===== src/rtl/tt_sweep_pkg.sv =====
// Shared types and sizing helpers for the truth-table sweep controller.
package tt_sweep_pkg;

  typedef enum logic [1:0] {IDLE, SETTLE, SAMPLE, DONE} state_t;

  localparam int SETTLE_W = 8;

  function automatic int tt_width(input int n);
    return 1 << n;
  endfunction

endpackage


===== src/rtl/tt_sweep_ctrl_if.sv =====
// Host/gate-side bundle of the sweep controller; slave is the controller, master is the host plus gate.
interface tt_sweep_ctrl_if import tt_sweep_pkg::*; #(
  parameter int N_IN = 4
) ();
  localparam int TT_W = tt_width(N_IN);

  logic            start;
  logic            abort;
  logic [TT_W-1:0] expected;
  logic [N_IN-1:0] dut_in;
  logic            dut_out;
  logic            busy;
  logic            done;
  logic            pass;
  logic [TT_W-1:0] tt_result;
  logic            mismatch;
  logic [N_IN-1:0] first_fail;

  modport master (
    output start, abort, expected, dut_out,
    input  dut_in, busy, done, pass, tt_result, mismatch, first_fail
  );

  modport slave (
    input  start, abort, expected, dut_out,
    output dut_in, busy, done, pass, tt_result, mismatch, first_fail
  );

endinterface


===== src/rtl/tt_settle_timer.sv =====
// Loadable down-counter that measures how long each vector settles before sampling.
module tt_settle_timer import tt_sweep_pkg::*; (
  input  logic                clk,
  input  logic                rst,
  input  logic                load,
  input  logic [SETTLE_W-1:0] load_val,
  input  logic                dec,
  output logic                zero
);

  logic [SETTLE_W-1:0] cnt;

  always_ff @(posedge clk or posedge rst) begin
    if (rst) begin
      cnt <= '0;
    end else if (load) begin
      cnt <= load_val;
    end else if (dec && cnt != '0) begin
      cnt <= cnt - 1'b1;
    end
  end

  assign zero = (cnt == '0);

endmodule


===== src/rtl/tt_sweep_ctrl.sv =====
// Sweeps every input vector of a combinational gate, builds its truth table and compares it to an expected one.
//   state  | meaning
//   IDLE   | waiting for start; results of the last sweep held
//   SETTLE | current vector driven, waiting for the timer to expire
//   SAMPLE | capture gate output, advance to the next vector or finish
//   DONE   | one-cycle done pulse with pass verdict
module tt_sweep_ctrl import tt_sweep_pkg::*; #(
  parameter int N_IN          = 4,
  parameter int SETTLE_CYCLES = 2
) (
  input logic            clk,
  input logic            rst,
  tt_sweep_ctrl_if.slave bus
);

  localparam int              TT_W   = tt_width(N_IN);
  localparam logic [N_IN-1:0] K_LAST = '1;

  state_t          state;
  logic [N_IN-1:0] k;
  logic [TT_W-1:0] exp_q;
  logic [TT_W-1:0] tt_q;
  logic [TT_W-1:0] tt_next;
  logic [N_IN-1:0] ff_q;
  logic            busy_q;
  logic            done_q;
  logic            pass_q;
  logic            mism_q;
  logic            exp_bit;
  logic            tmr_load;
  logic            tmr_zero;

  assign tt_next  = {tt_q[TT_W-2:0], bus.dut_out};
  // Vector k lives at bit TT_W-1-k, which is simply ~k for an N_IN-bit index.
  assign exp_bit  = exp_q[~k];
  assign tmr_load = (state == IDLE && bus.start) ||
                    (state == SAMPLE && !bus.abort && k != K_LAST);

  tt_settle_timer u_timer (
    .clk      (clk),
    .rst      (rst),
    .load     (tmr_load),
    .load_val (SETTLE_W'(SETTLE_CYCLES)),
    .dec      (state == SETTLE),
    .zero     (tmr_zero)
  );

  always_ff @(posedge clk or posedge rst) begin
    if (rst) begin
      state  <= IDLE;
      k      <= '0;
      exp_q  <= '0;
      tt_q   <= '0;
      ff_q   <= '0;
      busy_q <= 1'b0;
      done_q <= 1'b0;
      pass_q <= 1'b0;
      mism_q <= 1'b0;
    end else begin
      done_q <= 1'b0;
      case (state)
        IDLE: begin
          if (bus.start) begin
            exp_q  <= bus.expected;
            tt_q   <= '0;
            ff_q   <= '0;
            mism_q <= 1'b0;
            pass_q <= 1'b0;
            busy_q <= 1'b1;
            k      <= '0;
            state  <= SETTLE;
          end
        end
        SETTLE, SAMPLE: begin
          // Abort keeps the partial table and mismatch info for inspection.
          if (bus.abort) begin
            busy_q <= 1'b0;
            pass_q <= 1'b0;
            k      <= '0;
            state  <= IDLE;
          end else if (state == SETTLE) begin
            if (tmr_zero) state <= SAMPLE;
          end else begin
            tt_q <= tt_next;
            if (bus.dut_out != exp_bit && !mism_q) begin
              mism_q <= 1'b1;
              ff_q   <= k;
            end
            if (k == K_LAST) begin
              done_q <= 1'b1;
              busy_q <= 1'b0;
              pass_q <= (tt_next == exp_q);
              state  <= DONE;
            end else begin
              k     <= k + 1'b1;
              state <= SETTLE;
            end
          end
        end
        DONE: state <= IDLE;
        default: state <= IDLE;
      endcase
    end
  end

  assign bus.dut_in     = k;
  assign bus.busy       = busy_q;
  assign bus.done       = done_q;
  assign bus.pass       = pass_q;
  assign bus.tt_result  = tt_q;
  assign bus.mismatch   = mism_q;
  assign bus.first_fail = ff_q;

endmodule


===== src/flat_wrapper.sv =====
// flat-port wrapper written by rule: the top's interface ports become plain ports
module tt_sweep_ctrl_flat import tt_sweep_pkg::*;
#(
  parameter int N_IN          = 4,
  parameter int SETTLE_CYCLES = 2
)
  (clk, rst, bus_start, bus_abort, bus_expected, bus_dut_out, bus_dut_in, bus_busy, bus_done, bus_pass, bus_tt_result, bus_mismatch, bus_first_fail);
  tt_sweep_ctrl_if #(.N_IN(N_IN)) bus_i ();
  input logic clk;
  input logic rst;
  input wire logic [$bits(bus_i.start)-1:0] bus_start;
  input wire logic [$bits(bus_i.abort)-1:0] bus_abort;
  input wire logic [$bits(bus_i.expected)-1:0] bus_expected;
  input wire logic [$bits(bus_i.dut_out)-1:0] bus_dut_out;
  output wire logic [$bits(bus_i.dut_in)-1:0] bus_dut_in;
  output wire logic [$bits(bus_i.busy)-1:0] bus_busy;
  output wire logic [$bits(bus_i.done)-1:0] bus_done;
  output wire logic [$bits(bus_i.pass)-1:0] bus_pass;
  output wire logic [$bits(bus_i.tt_result)-1:0] bus_tt_result;
  output wire logic [$bits(bus_i.mismatch)-1:0] bus_mismatch;
  output wire logic [$bits(bus_i.first_fail)-1:0] bus_first_fail;
  assign bus_i.start = bus_start;
  assign bus_i.abort = bus_abort;
  assign bus_i.expected = bus_expected;
  assign bus_i.dut_out = bus_dut_out;
  assign bus_dut_in = bus_i.dut_in;
  assign bus_busy = bus_i.busy;
  assign bus_done = bus_i.done;
  assign bus_pass = bus_i.pass;
  assign bus_tt_result = bus_i.tt_result;
  assign bus_mismatch = bus_i.mismatch;
  assign bus_first_fail = bus_i.first_fail;
  tt_sweep_ctrl #(.N_IN(N_IN), .SETTLE_CYCLES(SETTLE_CYCLES)) u_core (.clk(clk), .rst(rst), .bus(bus_i));
endmodule

===== config.mk =====
export PLATFORM = asap7
export DESIGN_NAME = tt_sweep_ctrl_flat
export DESIGN_NICKNAME = d
export VERILOG_FILES = /design/src/rtl/tt_sweep_pkg.sv /design/src/rtl/tt_sweep_ctrl_if.sv /design/src/rtl/tt_settle_timer.sv /design/src/rtl/tt_sweep_ctrl.sv /design/src/flat_wrapper.sv
export SDC_FILE = /design/constraint.sdc
export NUM_CORES = 1
export LEC_CHECK = 0
export ABC_CLOCK_PERIOD_IN_PS = 460
export BUFFER_PORTS_ARGS = -buffer_cell BUFx2_ASAP7_75t_R
export CAP_MARGIN = 30
export CORE_MARGIN = 1.2
export CORE_UTILIZATION = 52
export CORNER = WC
export DETAILED_ROUTE_END_ITERATION = 8
export GPL_TIMING_DRIVEN = 0
export MAX_ROUTING_LAYER = M5
export PLACE_DENSITY_LB_ADDON = 0.08
export SETUP_SLACK_MARGIN = 30.0
export SYNTH_ARGS = -nofsm -noshare
export SYNTH_HDL_FRONTEND = slang
export SYNTH_SLANG_ARGS = --single-unit

===== constraint.sdc =====
# times in ps, capacitances in fF
create_clock -name clk -period 460 [get_ports clk]
set_input_delay 92 -clock clk [delete_from_list [all_inputs] [get_ports clk]]
set_output_delay 92 -clock clk [all_outputs]
set_load 1 [all_outputs]

== Yosys cells after proc, flatten, opt, wreduce, memory -nomap -nowiden ==
Cells that the tools add are included.

* Add/sub/neg operators: 2
* Multipliers: 0
* Div/mod/pow operators: 0
* Order comparisons: 1
* Equal/unequal tests: 15
* Shifts and indexed selects: 0
* Multiplexer cells: 41
* Bitwise operators: 1
* Reduce and logical (&&, ||, !) cells: 20

{| class="wikitable"
|+ Operators by type and width
! cell !! number
|-
| $mux W16 || 3
|-
| $pmux W16 S2 || 1
|-
| $mux W4 || 7
|-
| $eq A16 B16 Y1 || 1
|-
| $mux W1 || 16
|-
| $mux W8 || 2
|-
| $pmux W4 S2 || 2
|-
| $reduce_and A4 Y1 || 3
|-
| $mux W2 || 5
|-
| $logic_not A8 Y1 || 1
|-
| $reduce_bool A8 Y1 || 1
|-
| $sub A8 B1 Y8 const B || 1
|-
| $ne A2 B2 Y1 const B || 3
|-
| $ne A3 B3 Y1 const B || 2
|-
| $pmux W1 S2 || 3
|-
| $pmux W2 S3 || 1
|-
| $logic_and A1 B1 Y1 || 5
|-
| $lt A4 B5 Y1 const B || 1
|-
| $reduce_and A5 Y1 || 1
|-
| $add A4 B1 Y4 const B || 1
|-
| $bmux W1 S4 || 1
|-
| $eq A2 B2 Y1 const B || 2
|-
| $eq A4 B4 Y1 const B || 1
|-
| $ne A4 B3 Y1 const B || 1
|-
| 12 further kinds || 15
|}

* Register bits after elaboration: 54
* Latch bits: 0
* RAM bits: 0
* Bits in read-only memories: 0
* Input port bits: 21
* Output and inout port bits: 28
* Word-level logic and storage cells: 90
* Memories: 0

== Longest topological paths before layout ==
Gate-level depths: netlist of the first run.

* Word-level depth: 9
* Depth in mapped cells: 7
* Gate-level depth less buffers: 6

== Modules after synthesis ==
Synthesis of the first run repeated with hierarchy kept, for this count alone.

* Cells, all modules: 335
* Area total of the unflattened synthesis: 46.204 um^2

{| class="wikitable"
|+ Modules (own cells, without submodules)
! module !! instances !! cells an instance !! area each (um^2) !! sequential area each (um^2)
|-
| tt_sweep_ctrl || 1 || 274 || 37.893 || 17.438
|-
| tt_settle_timer || 1 || 61 || 8.311 || 3.033
|}

== Least setup slack after synthesis of the first run ==
No wires, ideal clock.

* Path kind: reg2reg
* Start point: register u_core.k[0] (netlist: u_core.bus.dut_in[0])
* End point: register u_core.ff_q[0] (netlist: u_core.bus.first_fail[0])
* Library setup time: 34.5 ps
* Data arrival time: 434.6 ps
* Data required time: 425.5 ps
* Slack: -9.1 ps
* Cell stages (with the launch flop): 8
* Path through: DFFASRHQNx1 BUFx12f AND2x4 AO21x1 OA221x2 AOI22x1 OA21x2 AO211x2

* Cells in the longest elaborated chain, start to end: 7

{| class="wikitable"
|+ Ends and longest elaborated chain
! what !! RTL line !! source
|-
| start, declared || tt_sweep_ctrl.sv:20 || <nowiki>logic [N_IN-1:0] k;</nowiki>
|-
| start signal, assigned || tt_sweep_ctrl.sv:95 || <nowiki>k <= k + 1'b1;</nowiki>
|-
| $not A4 Y4 || tt_sweep_ctrl.sv:35 || <nowiki>assign exp_bit = exp_q[~k];</nowiki>
|-
| $bmux W1 S4 || tt_sweep_ctrl.sv:35 ||
|-
| $mux W1 (implied by the code) || tt_sweep_ctrl.sv:35 ||
|-
| $ne A1 B1 Y1 || tt_sweep_ctrl.sv:85 || <nowiki>if (bus.dut_out != exp_bit && !mism_q) begin</nowiki>
|-
| $logic_and A1 B1 Y1 || tt_sweep_ctrl.sv:85 ||
|-
| $ne A2 B1 Y1 (no source line) || - ||
|-
| $reduce_and A5 Y1 (no source line) || - ||
|-
| end signal, assigned || tt_sweep_ctrl.sv:87 || <nowiki>ff_q <= k;</nowiki>
|-
| end, declared || tt_sweep_ctrl.sv:24 || <nowiki>logic [N_IN-1:0] ff_q;</nowiki>
|}

Several ways; a longest one is shown, not always the timed one. The select of a mux whose other input is x is not followed.
A chain may end at the register's enable or synchronous reset.

== Worst setup path after layout of the first run ==
Same ends and word-level chain as after synthesis.

==> results of run 1 <==
-- cell usage after synthesis, types with 2 or more instances --
cell type     n  area (um^2)
BUFx2        11        0.802
NAND2x1      24         2.10
DFFASRHQNx1  54         20.5
OR3x1        30         2.62
AND2x2       10        0.875
OR2x2         7        0.612
OA211x2       4        0.467
OA21x2       25         2.55
AOI21x1       2        0.233
OA221x2       2        0.467
OAI21x1      21         2.45
AO211x2       4        0.933
BUFx3         2        0.175
INVx1        38         1.66
AND4x1        6        0.612
XNOR2x2      21         3.37
NOR2x1       18         1.57
AND3x1       10        0.875
AO21x1        9        0.787
-- timing repair --
item	CTS	global route
setup buffers	8	8
cloned	0	0
setup endpoints to repair	19	18
endpoints found under the hold margin	7	0
hold buffers	1	0
pin swaps	3	2
gates resized for setup	5	4
-- path summary, 6_finish.rpt --
| check | startpoint | to | slack [ps] | depth (start not counted) |
|---|---|---|---|---|
| max in group asynchronous | rst | u_core.bus.tt_result[11]$_DFFE_PP0P_ | 318 | 5 |
| min | bus_expected[13] | u_core.exp_q[13]$_DFFE_PP0P_ | 22 | 2 |
| min reg2reg | u_core.bus.mismatch$_DFFE_PP0P_ | u_core.bus.mismatch$_DFFE_PP0P_ | 80 | 1 |
| max | u_core.bus.dut_in[0]$_DFFE_PP0P_ | u_core.bus.first_fail[0]$_DFFE_PP0P_ | 2 | 8 |
| max reg2reg | u_core.bus.dut_in[0]$_DFFE_PP0P_ | u_core.bus.first_fail[0]$_DFFE_PP0P_ | 2 | 8 |
| min in group asynchronous | rst | u_core.u_timer.cnt[3]$_DFFE_PP0P_ | 25 | 3 |
-- metrics by stage --
step                utilization (%)  power [mW]
finish                         67.9       0.490
floorplan                         -       0.374
global route                   67.9       0.509
CTS                            66.8       0.482
detailed placement             64.8       0.413
global placement               64.0       0.409
-- layout make-up --
type	instances	area [um^2]	share of cell area, %
multi-input combinational	199	21.6	38.6
sequential	54	20.5	36.6
timing repair buffer	67	5.58	9.99
tie	54	2.36	4.23
tap	66	1.92	3.44
inverter	40	1.82	3.26
buffer	14	1.30	2.32
clock buffer	7	0.773	1.38
clock inverter	1	0.0729	0.130
-- kinds of logic after synthesis --
| kind of cell | after synthesis | share of synthesized area (%) |
|---|---|---|
| xor+xnor | 22 | 7.85 |
| simple gates | 107 | 21.2 |
| buf+inv | 54 | 6.74 |
| flops | 54 | 45.5 |
| other cells | 1 | 0.0973 |
| compound gates | 70 | 18.6 |
-- worst register-to-register path, delay by kind of cell (launching register included) --
kind | cells | stage delay (ps)
flops | 1 | 114
buf+inv | 2 | 90
simple gates | 2 | 74
compound gates | 4 | 156
-- registers in the layout, summed over array words and instances (netlist names) --
register	cells
u_core.bus.busy	1
u_core.bus.done	1
u_core.bus.dut_in	4
u_core.bus.first_fail	4
u_core.bus.mismatch	1
u_core.bus.pass	1
u_core.bus.tt_result	16
u_core.exp_q	16
u_core.state	2
u_core.u_timer.cnt	8
-- power groups by stage --
stage	logic [mW]	clock network [mW]	registers [mW]
2_1_floorplan	0.214	0	0.160
3_3_place_gp	0.243	0	0.165
3_5_place_dp	0.248	0	0.166
4_1_cts	0.262	0.0582	0.163
5_1_grt	0.282	0.0615	0.165
6_report	0.270	0.0580	0.162
-- layer usage --
metal  track usage (%)  vias to the layer above
M2                18.4                     1705
M3                15.2                      165
M5                1.96                        0
M7                   -                        -
M6                   -                        0
M4                2.11                       27
M1                   -                     1209
==> results.cfg, run 1 <==
[place]
placed_cell_area_um2 = 53.3
dpl_worst_slack_ps = -27.0
dp_cells = 477
port_buffers = 48
post-dp-hpwl_um = 658
gp_congestion = 0.599

[route]
top_layer = M5
ant_nets = 0
m4_length_um = 70
wl_m3_um = 414
vias = 3106
drc = 0
wl_per_cell_um = 1.68
drt_wl_total_um = 842
dr.pass1.iters = 3
drt_iter0_drc = 72
viasPerCell = 6.19
m2_length_um = 333

[critical_path]
path_delay_family = compound AO/OA/AOI/OAI gates
path_cells = BUFx12 > AND2x2 > AO21x1 > OA221x2 > AOI22x1 > BUFx6f > AND3x1 > AO211x2
cp_max_fo = 8
crit_path_end_kind = register
cp_slowest_cell = DFFASRHQNx1
cp.required_ps = 523
slowest_delay_ps = 114
path_buf_inv = 2
crit_path_start_kind = register
cp_data_arrival_time_ps = 521
worstSetupPathType = reg2reg

[finish]
finalNetCount = 456
layout_common_cells = 71 x BUFx2, 54 x DFFASRHQNx1, 54 x TIEHIx1
layout_commonest_cell = BUFx2
diodes = 0
drive_above_1_share_pct = 38.8
fillers = 442
area_growth_pct = 24.3
final_cells = 502
design_area_um2 = 55.9

[die]
dieHeight_um = 11.7
start_util_pct = 54.7
die_area_um2 = 137
fp.dieW_um = 11.7
row_count = 33
core-area_um2 = 82.3
io_pins = 49

[outcome]
status = completed

[synth]
synthCells = 308
synthArstFlopShare_pct = 100
ys.flop_type = DFFASRHQNx1
ys_ff_latch = 54
yosysSeqAreaShare_pct = 45.5
synth_area_um2 = 45.0
ys_types = 29
synth.avg_cell_area_um2 = 0.146
yosysWarnings = 1

[timing]
period_minus_slack_ps = 458
worst_slack_ps = 2.47
worst-slew-pin-transition_ps = 128
final_hold_viol_count = 0
max_freq_mhz = 2190
setup_viol = 0
rsz0062_at_grt = true
period_share_pct = 99.5
slew_viol_final = 0
finalSetupTns_ps = 0
fin_skew_ps = 11.9
relSlewSlack_pct = 59.9
hold-worst-slack_ps = 21.8

[power_and_ir_drop]
power_switching_uw = 193
p_int_uw = 296
p_comb_share_pct = 55.1
p_seq_share_pct = 33.1
p_sw_share_pct = 39.4
ir_worst_vdd_mv = 2.71
clockPowerShare_pct = 11.8
powerDensity_nw_per_um2 = 8770
p_leak_nw = 611

[min_path]
hold_path_class = in2reg

[clocking]
tritoncts = done
clk_pin_slew_ps = 74
clock-sinks = 54
numCtsBuffers = 5
clock_latency_ps = 90
cts_buffer_depth = 2
cts_root_buffer = BUFx2
htree_levels = 2

[global_routing]
grt_pass1_wl_mm = 1.38
grt_max_degree = 26
grt_pass1_vias = 2880
overflow = 0
grt_usage_pct = 10.0

[flow_run]
drv_cap = 0
Power figures use the tool's default switching activity.
==> inputs of run 2 (changes only) <==
--- a/config.mk
+++ b/config.mk
@@ -9,8 +9,9 @@
 export BUFFER_PORTS_ARGS = -buffer_cell BUFx2_ASAP7_75t_R
 export CAP_MARGIN = 30
 export CORE_MARGIN = 1.2
-export CORE_UTILIZATION = 52
+export CORE_UTILIZATION = 54
 export CORNER = WC
+export CTS_BUF_LIST = BUFx8_ASAP7_75t_R
 export DETAILED_ROUTE_END_ITERATION = 8
 export GPL_TIMING_DRIVEN = 0
 export MAX_ROUTING_LAYER = M5
==> results.cfg, run 2 (synthesis results as in run 1) <==
[outcome]
status = completed

[global_routing]
grt_util_m4_pct = 2.11
grt_usage_pct = 10.0
top_usage_layer = M2
overflow = 0
grt_pass1_vias = 2826
grt_pass1_wl_mm = 1.35
grt_max_degree = 30
gr-usage-m3_pct = 15.2
use_m2_pct = 18.3

[timing]
rsz0062_at_grt = true
final_hold_viol_count = 0
setup_viol = 0
fin_skew_ps = 4.38
slew_viol_final = 0
worst-slew-pin-transition_ps = 123
relSlewSlack_pct = 61.5
period_share_pct = 97.5
worst_slack_ps = 11.4
max_freq_mhz = 2230
period_minus_slack_ps = 449

[power_and_ir_drop]
finalPower_uw = 500
p_leak_nw = 596
ir_worst_vdd_mv = 3.18
powerDensity_nw_per_um2 = 9040

[finish]
finalNetCount = 449
finalCoreUtilization_pct = 68.4
final_cells = 495
layout_common_cells = 63 x BUFx2, 54 x DFFASRHQNx1, 54 x TIEHIx1
diodes = 0
design_area_um2 = 55.3
drive_above_1_share_pct = 37.5
fillers = 444
layout_commonest_cell = BUFx2
area_growth_pct = 23.0

[die]
io_pins = 49
start_util_pct = 55.6
core-area_um2 = 80.8
fp.dieW_um = 11.5
dieHeight_um = 11.5
die_area_um2 = 133
row_count = 33

[clocking]
clock-sinks = 54
clk_pin_slew_ps = 27
htree_levels = 2
numCtsBuffers = 5
holdBufCountCts = 0
tritoncts = done
cts_buffer_depth = 2
cts_root_buffer = BUFx8
clock_latency_ps = 70

[critical_path]
cp_data_arrival_time_ps = 489
crit_path_start_kind = register
worstSetupPathType = reg2reg
rrSetupSlack_ps = 11
cp_slowest_cell = DFFASRHQNx1
cp_max_fo = 8
path_delay_family = compound AO/OA/AOI/OAI gates
reg2reg_depth = 8
path_buf_inv = 2
cp.required_ps = 501
r2r-start = u_core.bus.dut_in[0]$_DFFE_PP0P_
path_cells = BUFx12 > AND2x4 > AO21x1 > OA221x2 > AOI22x1 > BUFx6f > AND3x1 > AO211x2
crit_path_end_kind = register
r2r_end = u_core.bus.first_fail[2]$_DFFE_PP0P_
slowest_delay_ps = 101

[place]
post-dp-hpwl_um = 646
port_buffers = 48
dp_cells = 476
dpl_worst_slack_ps = -26.1
placed_cell_area_um2 = 53.0
gp_congestion = 0.598

[route]
drc = 0
dr.pass1.iters = 3
ant_nets = 0
viasPerCell = 6.21
drt_wl_total_um = 825
vias = 3075
drt_iter0_drc = 52
wl_per_cell_um = 1.67

[min_path]
hold_path_class = in2async

[flow_run]
drv_cap = 0
-- run 2: cell type report --
cell class / count / area (um^2) / share of cell area, %
buffer: 14 / 1.31 / 2.37
clock buffer: 5 / 0.875 / 1.58
clock inverter: 3 / 0.160 / 0.290
inverter: 40 / 1.82 / 3.30
multi-input combinational: 199 / 21.6 / 39.0
sequential: 54 / 20.5 / 37.0
tap: 66 / 1.92 / 3.48
tie: 54 / 2.36 / 4.27
timing repair buffer: 60 / 4.80 / 8.68
-- run 2: what timing repair did --
item	4_1_cts	5_1_grt
setup endpoints to repair	18	16
endpoints found under the hold margin	0	0
setup buffers	9	2
gates resized for setup	6	5
pin swaps	2	3
-- run 2: worst max-delay path by stage --
stage	startpoint	end	slack, ps	cells after the start
5_1_grt	u_core.bus.dut_in[0]$_DFFE_PP0P_	u_core.bus.first_fail[3]$_DFFE_PP0P_	5	9
6_report	u_core.bus.dut_in[0]$_DFFE_PP0P_	u_core.bus.first_fail[2]$_DFFE_PP0P_	11	8
3_3_place_gp	u_core.bus.dut_in[0]$_DFFE_PP0P_	u_core.bus.first_fail[2]$_DFFE_PP0P_	-21	7
2_1_floorplan	u_core.bus.dut_in[0]$_DFFE_PP0P_	u_core.bus.first_fail[0]$_DFFE_PP0P_	-3	7
4_1_cts	u_core.bus.dut_in[0]$_DFFE_PP0P_	u_core.bus.first_fail[0]$_DFFE_PP0P_	16	8
3_5_place_dp	u_core.bus.dut_in[0]$_DFFE_PP0P_	u_core.bus.first_fail[0]$_DFFE_PP0P_	-26	7
-- run 2: metrics by stage --
| step | setup TNS (ps) | hold slack [ps] |
|---|---|---|
| after floorplan | -10.8 | 79.1 |
| after global placement | -83.5 | 82.2 |
| after detailed placement | -103 | 83.2 |
| after CTS | 0 | 47.8 |
| after global routing | 0 | 50.5 |
| final | 0 | 46.7 |
-- run 2: worst reg2reg max path: cells and delay by family (launching register included) --
family,cells,stage delay [ps]
AOI/OAI and AO/OA,4,159
buffers and inverters,2,90
and+or+nand+nor,2,70
DFF,1,101
-- run 2: per-layer routing --
layer  share of wire [%]  wire [um]
M2                    41        335
M3                    49        403
M4                   7.4         61
M5                   3.0         25
M6                     0          0
M7                     0          0
-- run 2: power breakdown --
part / switching [mW] / internal, mW / total, mW
Clock: 0.0328 / 0.0304 / 0.0632
Combinational: 0.129 / 0.144 / 0.274
Sequential: 0.0318 / 0.131 / 0.163
==> inputs of run 3 (changes only) <==
--- a/config.mk
+++ b/config.mk
@@ -15,7 +15,7 @@
 export DETAILED_ROUTE_END_ITERATION = 8
 export GPL_TIMING_DRIVEN = 0
 export MAX_ROUTING_LAYER = M5
-export PLACE_DENSITY_LB_ADDON = 0.08
+export PLACE_DENSITY = 0.78
 export SETUP_SLACK_MARGIN = 30.0
 export SYNTH_ARGS = -nofsm -noshare
 export SYNTH_HDL_FRONTEND = slang
==> results.cfg, run 3 (synthesis results as in run 1) <==
[outcome]
status = completed

[die]
fp.dieW_um = 11.5
die_area_um2 = 133
core-area_um2 = 80.8
dieHeight_um = 11.5
io_pins = 49
start_util_pct = 55.6
row_count = 33

[timing]
setup_viol = 0
worst_slack_ps = 16.3
fin_skew_ps = 4.25
slew_viol_final = 0
final_hold_viol_count = 0
period_minus_slack_ps = 444
max_freq_mhz = 2250
rsz0062_at_grt = true
relSlewSlack_pct = 58.9
period_share_pct = 96.5
hold-worst-slack_ps = 31.2
worst-slew-pin-transition_ps = 131

[finish]
diodes = 0
layout.area.seq_um2 = 20.5
area_growth_pct = 23.6
layout_common_cells = 62 x BUFx2, 54 x DFFASRHQNx1, 54 x TIEHIx1
fillers = 443
layout_commonest_cell = BUFx2
drive_above_1_share_pct = 37.6
finalNetCount = 450
multi_input_area_um2 = 21.5
design_area_um2 = 55.6

[place]
placed_cell_area_um2 = 53.3
dpl_worst_slack_ps = -23.2
gp_congestion = 0.622
port_buffers = 48
post-dp-hpwl_um = 636

[clocking]
holdBufCountCts = 0
htree_levels = 2
cts_buffer_depth = 2
clock_latency_ps = 70
clk_pin_slew_ps = 26
cts_root_buffer = BUFx8
tritoncts = done
clock-sinks = 54
numCtsBuffers = 5

[global_routing]
grt_pass1_vias = 2849
grt_pass1_wl_mm = 1.35
overflow = 0
grt_usage_pct = 10.0
grt_max_degree = 29

[critical_path]
slowest_delay_ps = 101
crit_path_start_kind = register
cp_data_arrival_time_ps = 487
crit_path_end_kind = register
path_cells = BUFx12 > AND2x4 > AO21x1 > OA221x2 > AOI22x1 > BUFx6f > AND3x1 > AO211x2
cp.required_ps = 504
cp_slowest_cell = DFFASRHQNx1
cp_max_fo = 7
worstSetupPathType = reg2reg

[route]
m2_length_um = 328
vias = 3060
drc = 0
viasPerCell = 6.19
drt_iter0_drc = 64
wl_per_cell_um = 1.65
ant_nets = 0
wl_m3_um = 403
dr.pass1.iters = 4
drt_wl_total_um = 814
m4_length_um = 56

[flow_run]
drv_cap = 0

[power_and_ir_drop]
ir_worst_vdd_mv = 2.88
powerDensity_nw_per_um2 = 9080
p_leak_nw = 607

[min_path]
hold_path_class = in2async
==> run 3: cell type report <==
| cell class | instances | share of cell area (%) |
|---|---|---|
| Inverter | 40 | 3.28 |
| Tie cell | 54 | 4.25 |
| Buffer | 14 | 2.36 |
| Timing Repair Buffer | 61 | 9.23 |
| Multi-Input combinational cell | 199 | 38.7 |
| Clock buffer | 6 | 1.89 |
| Tap cell | 66 | 3.46 |
| Sequential cell | 54 | 36.8 |
==> run 3: per-layer routing <==
layer | global-route usage (%) | part of all wire [%]
M5 | 1.96 | 3.1
M7 | - | 0
M4 | 1.55 | 6.9
M3 | 15.7 | 50
M6 | - | 0
M2 | 18.2 | 40
==> run 3: critical path: cells and delay by family, from the launching register on <==
kind	cells	cell delay [ps]
simple gates	2	70
buf+inv	2	89
compound gates	4	157
flops	1	101
==> run 3: stage by stage <==
stage               utilization, %  setup TNS [ps]  power (mW)  cells
floorplan                        -           -10.8       0.374    361
global placement              65.2           -75.9       0.408    475
detailed placement            65.9           -91.7       0.412    477
CTS                           68.2               0       0.501    490
global route                  68.8               0       0.523    494
finish                        68.8               0       0.504    494
==> run 3: where the power goes <==
group | internal [mW] | switching [mW]
clock | 0.0348 | 0.0318
sequential | 0.131 | 0.0325
combinational | 0.145 | 0.128
total | 0.312 | 0.192
==> run 3: worst paths after layout <==
| check | startpoint | endpoint | slack (ps) | depth (start not counted) |
|---|---|---|---|---|
| setup / recovery | u_core.bus.dut_in[0]$_DFFE_PP0P_ | u_core.bus.first_fail[3]$_DFFE_PP0P_ | 16 | 8 |
| hold / removal | rst | u_core.u_timer.cnt[1]$_DFFE_PP0P_ | 31 | 2 |
| setup reg to reg | u_core.bus.dut_in[0]$_DFFE_PP0P_ | u_core.bus.first_fail[3]$_DFFE_PP0P_ | 16 | 8 |
| hold reg to reg | u_core.bus.tt_result[15]$_DFFE_PP0P_ | u_core.bus.tt_result[15]$_DFFE_PP0P_ | 81 | 1 |
| max in group asynchronous | rst | u_core.bus.tt_result[13]$_DFFE_PP0P_ | 324 | 4 |
| min in group clk | bus_expected[13] | u_core.exp_q[13]$_DFFE_PP0P_ | 53 | 2 |
==> run 3: what timing repair did <==
| action | 4_1_cts | 5_1_grt |
|---|---|---|
| endpoints found under the setup margin | 18 | 16 |
| resized for setup | 5 | 5 |
| pin swaps | 2 | 6 |
| endpoints found under the hold margin | 0 | 0 |
| setup buffers | 7 | 4 |
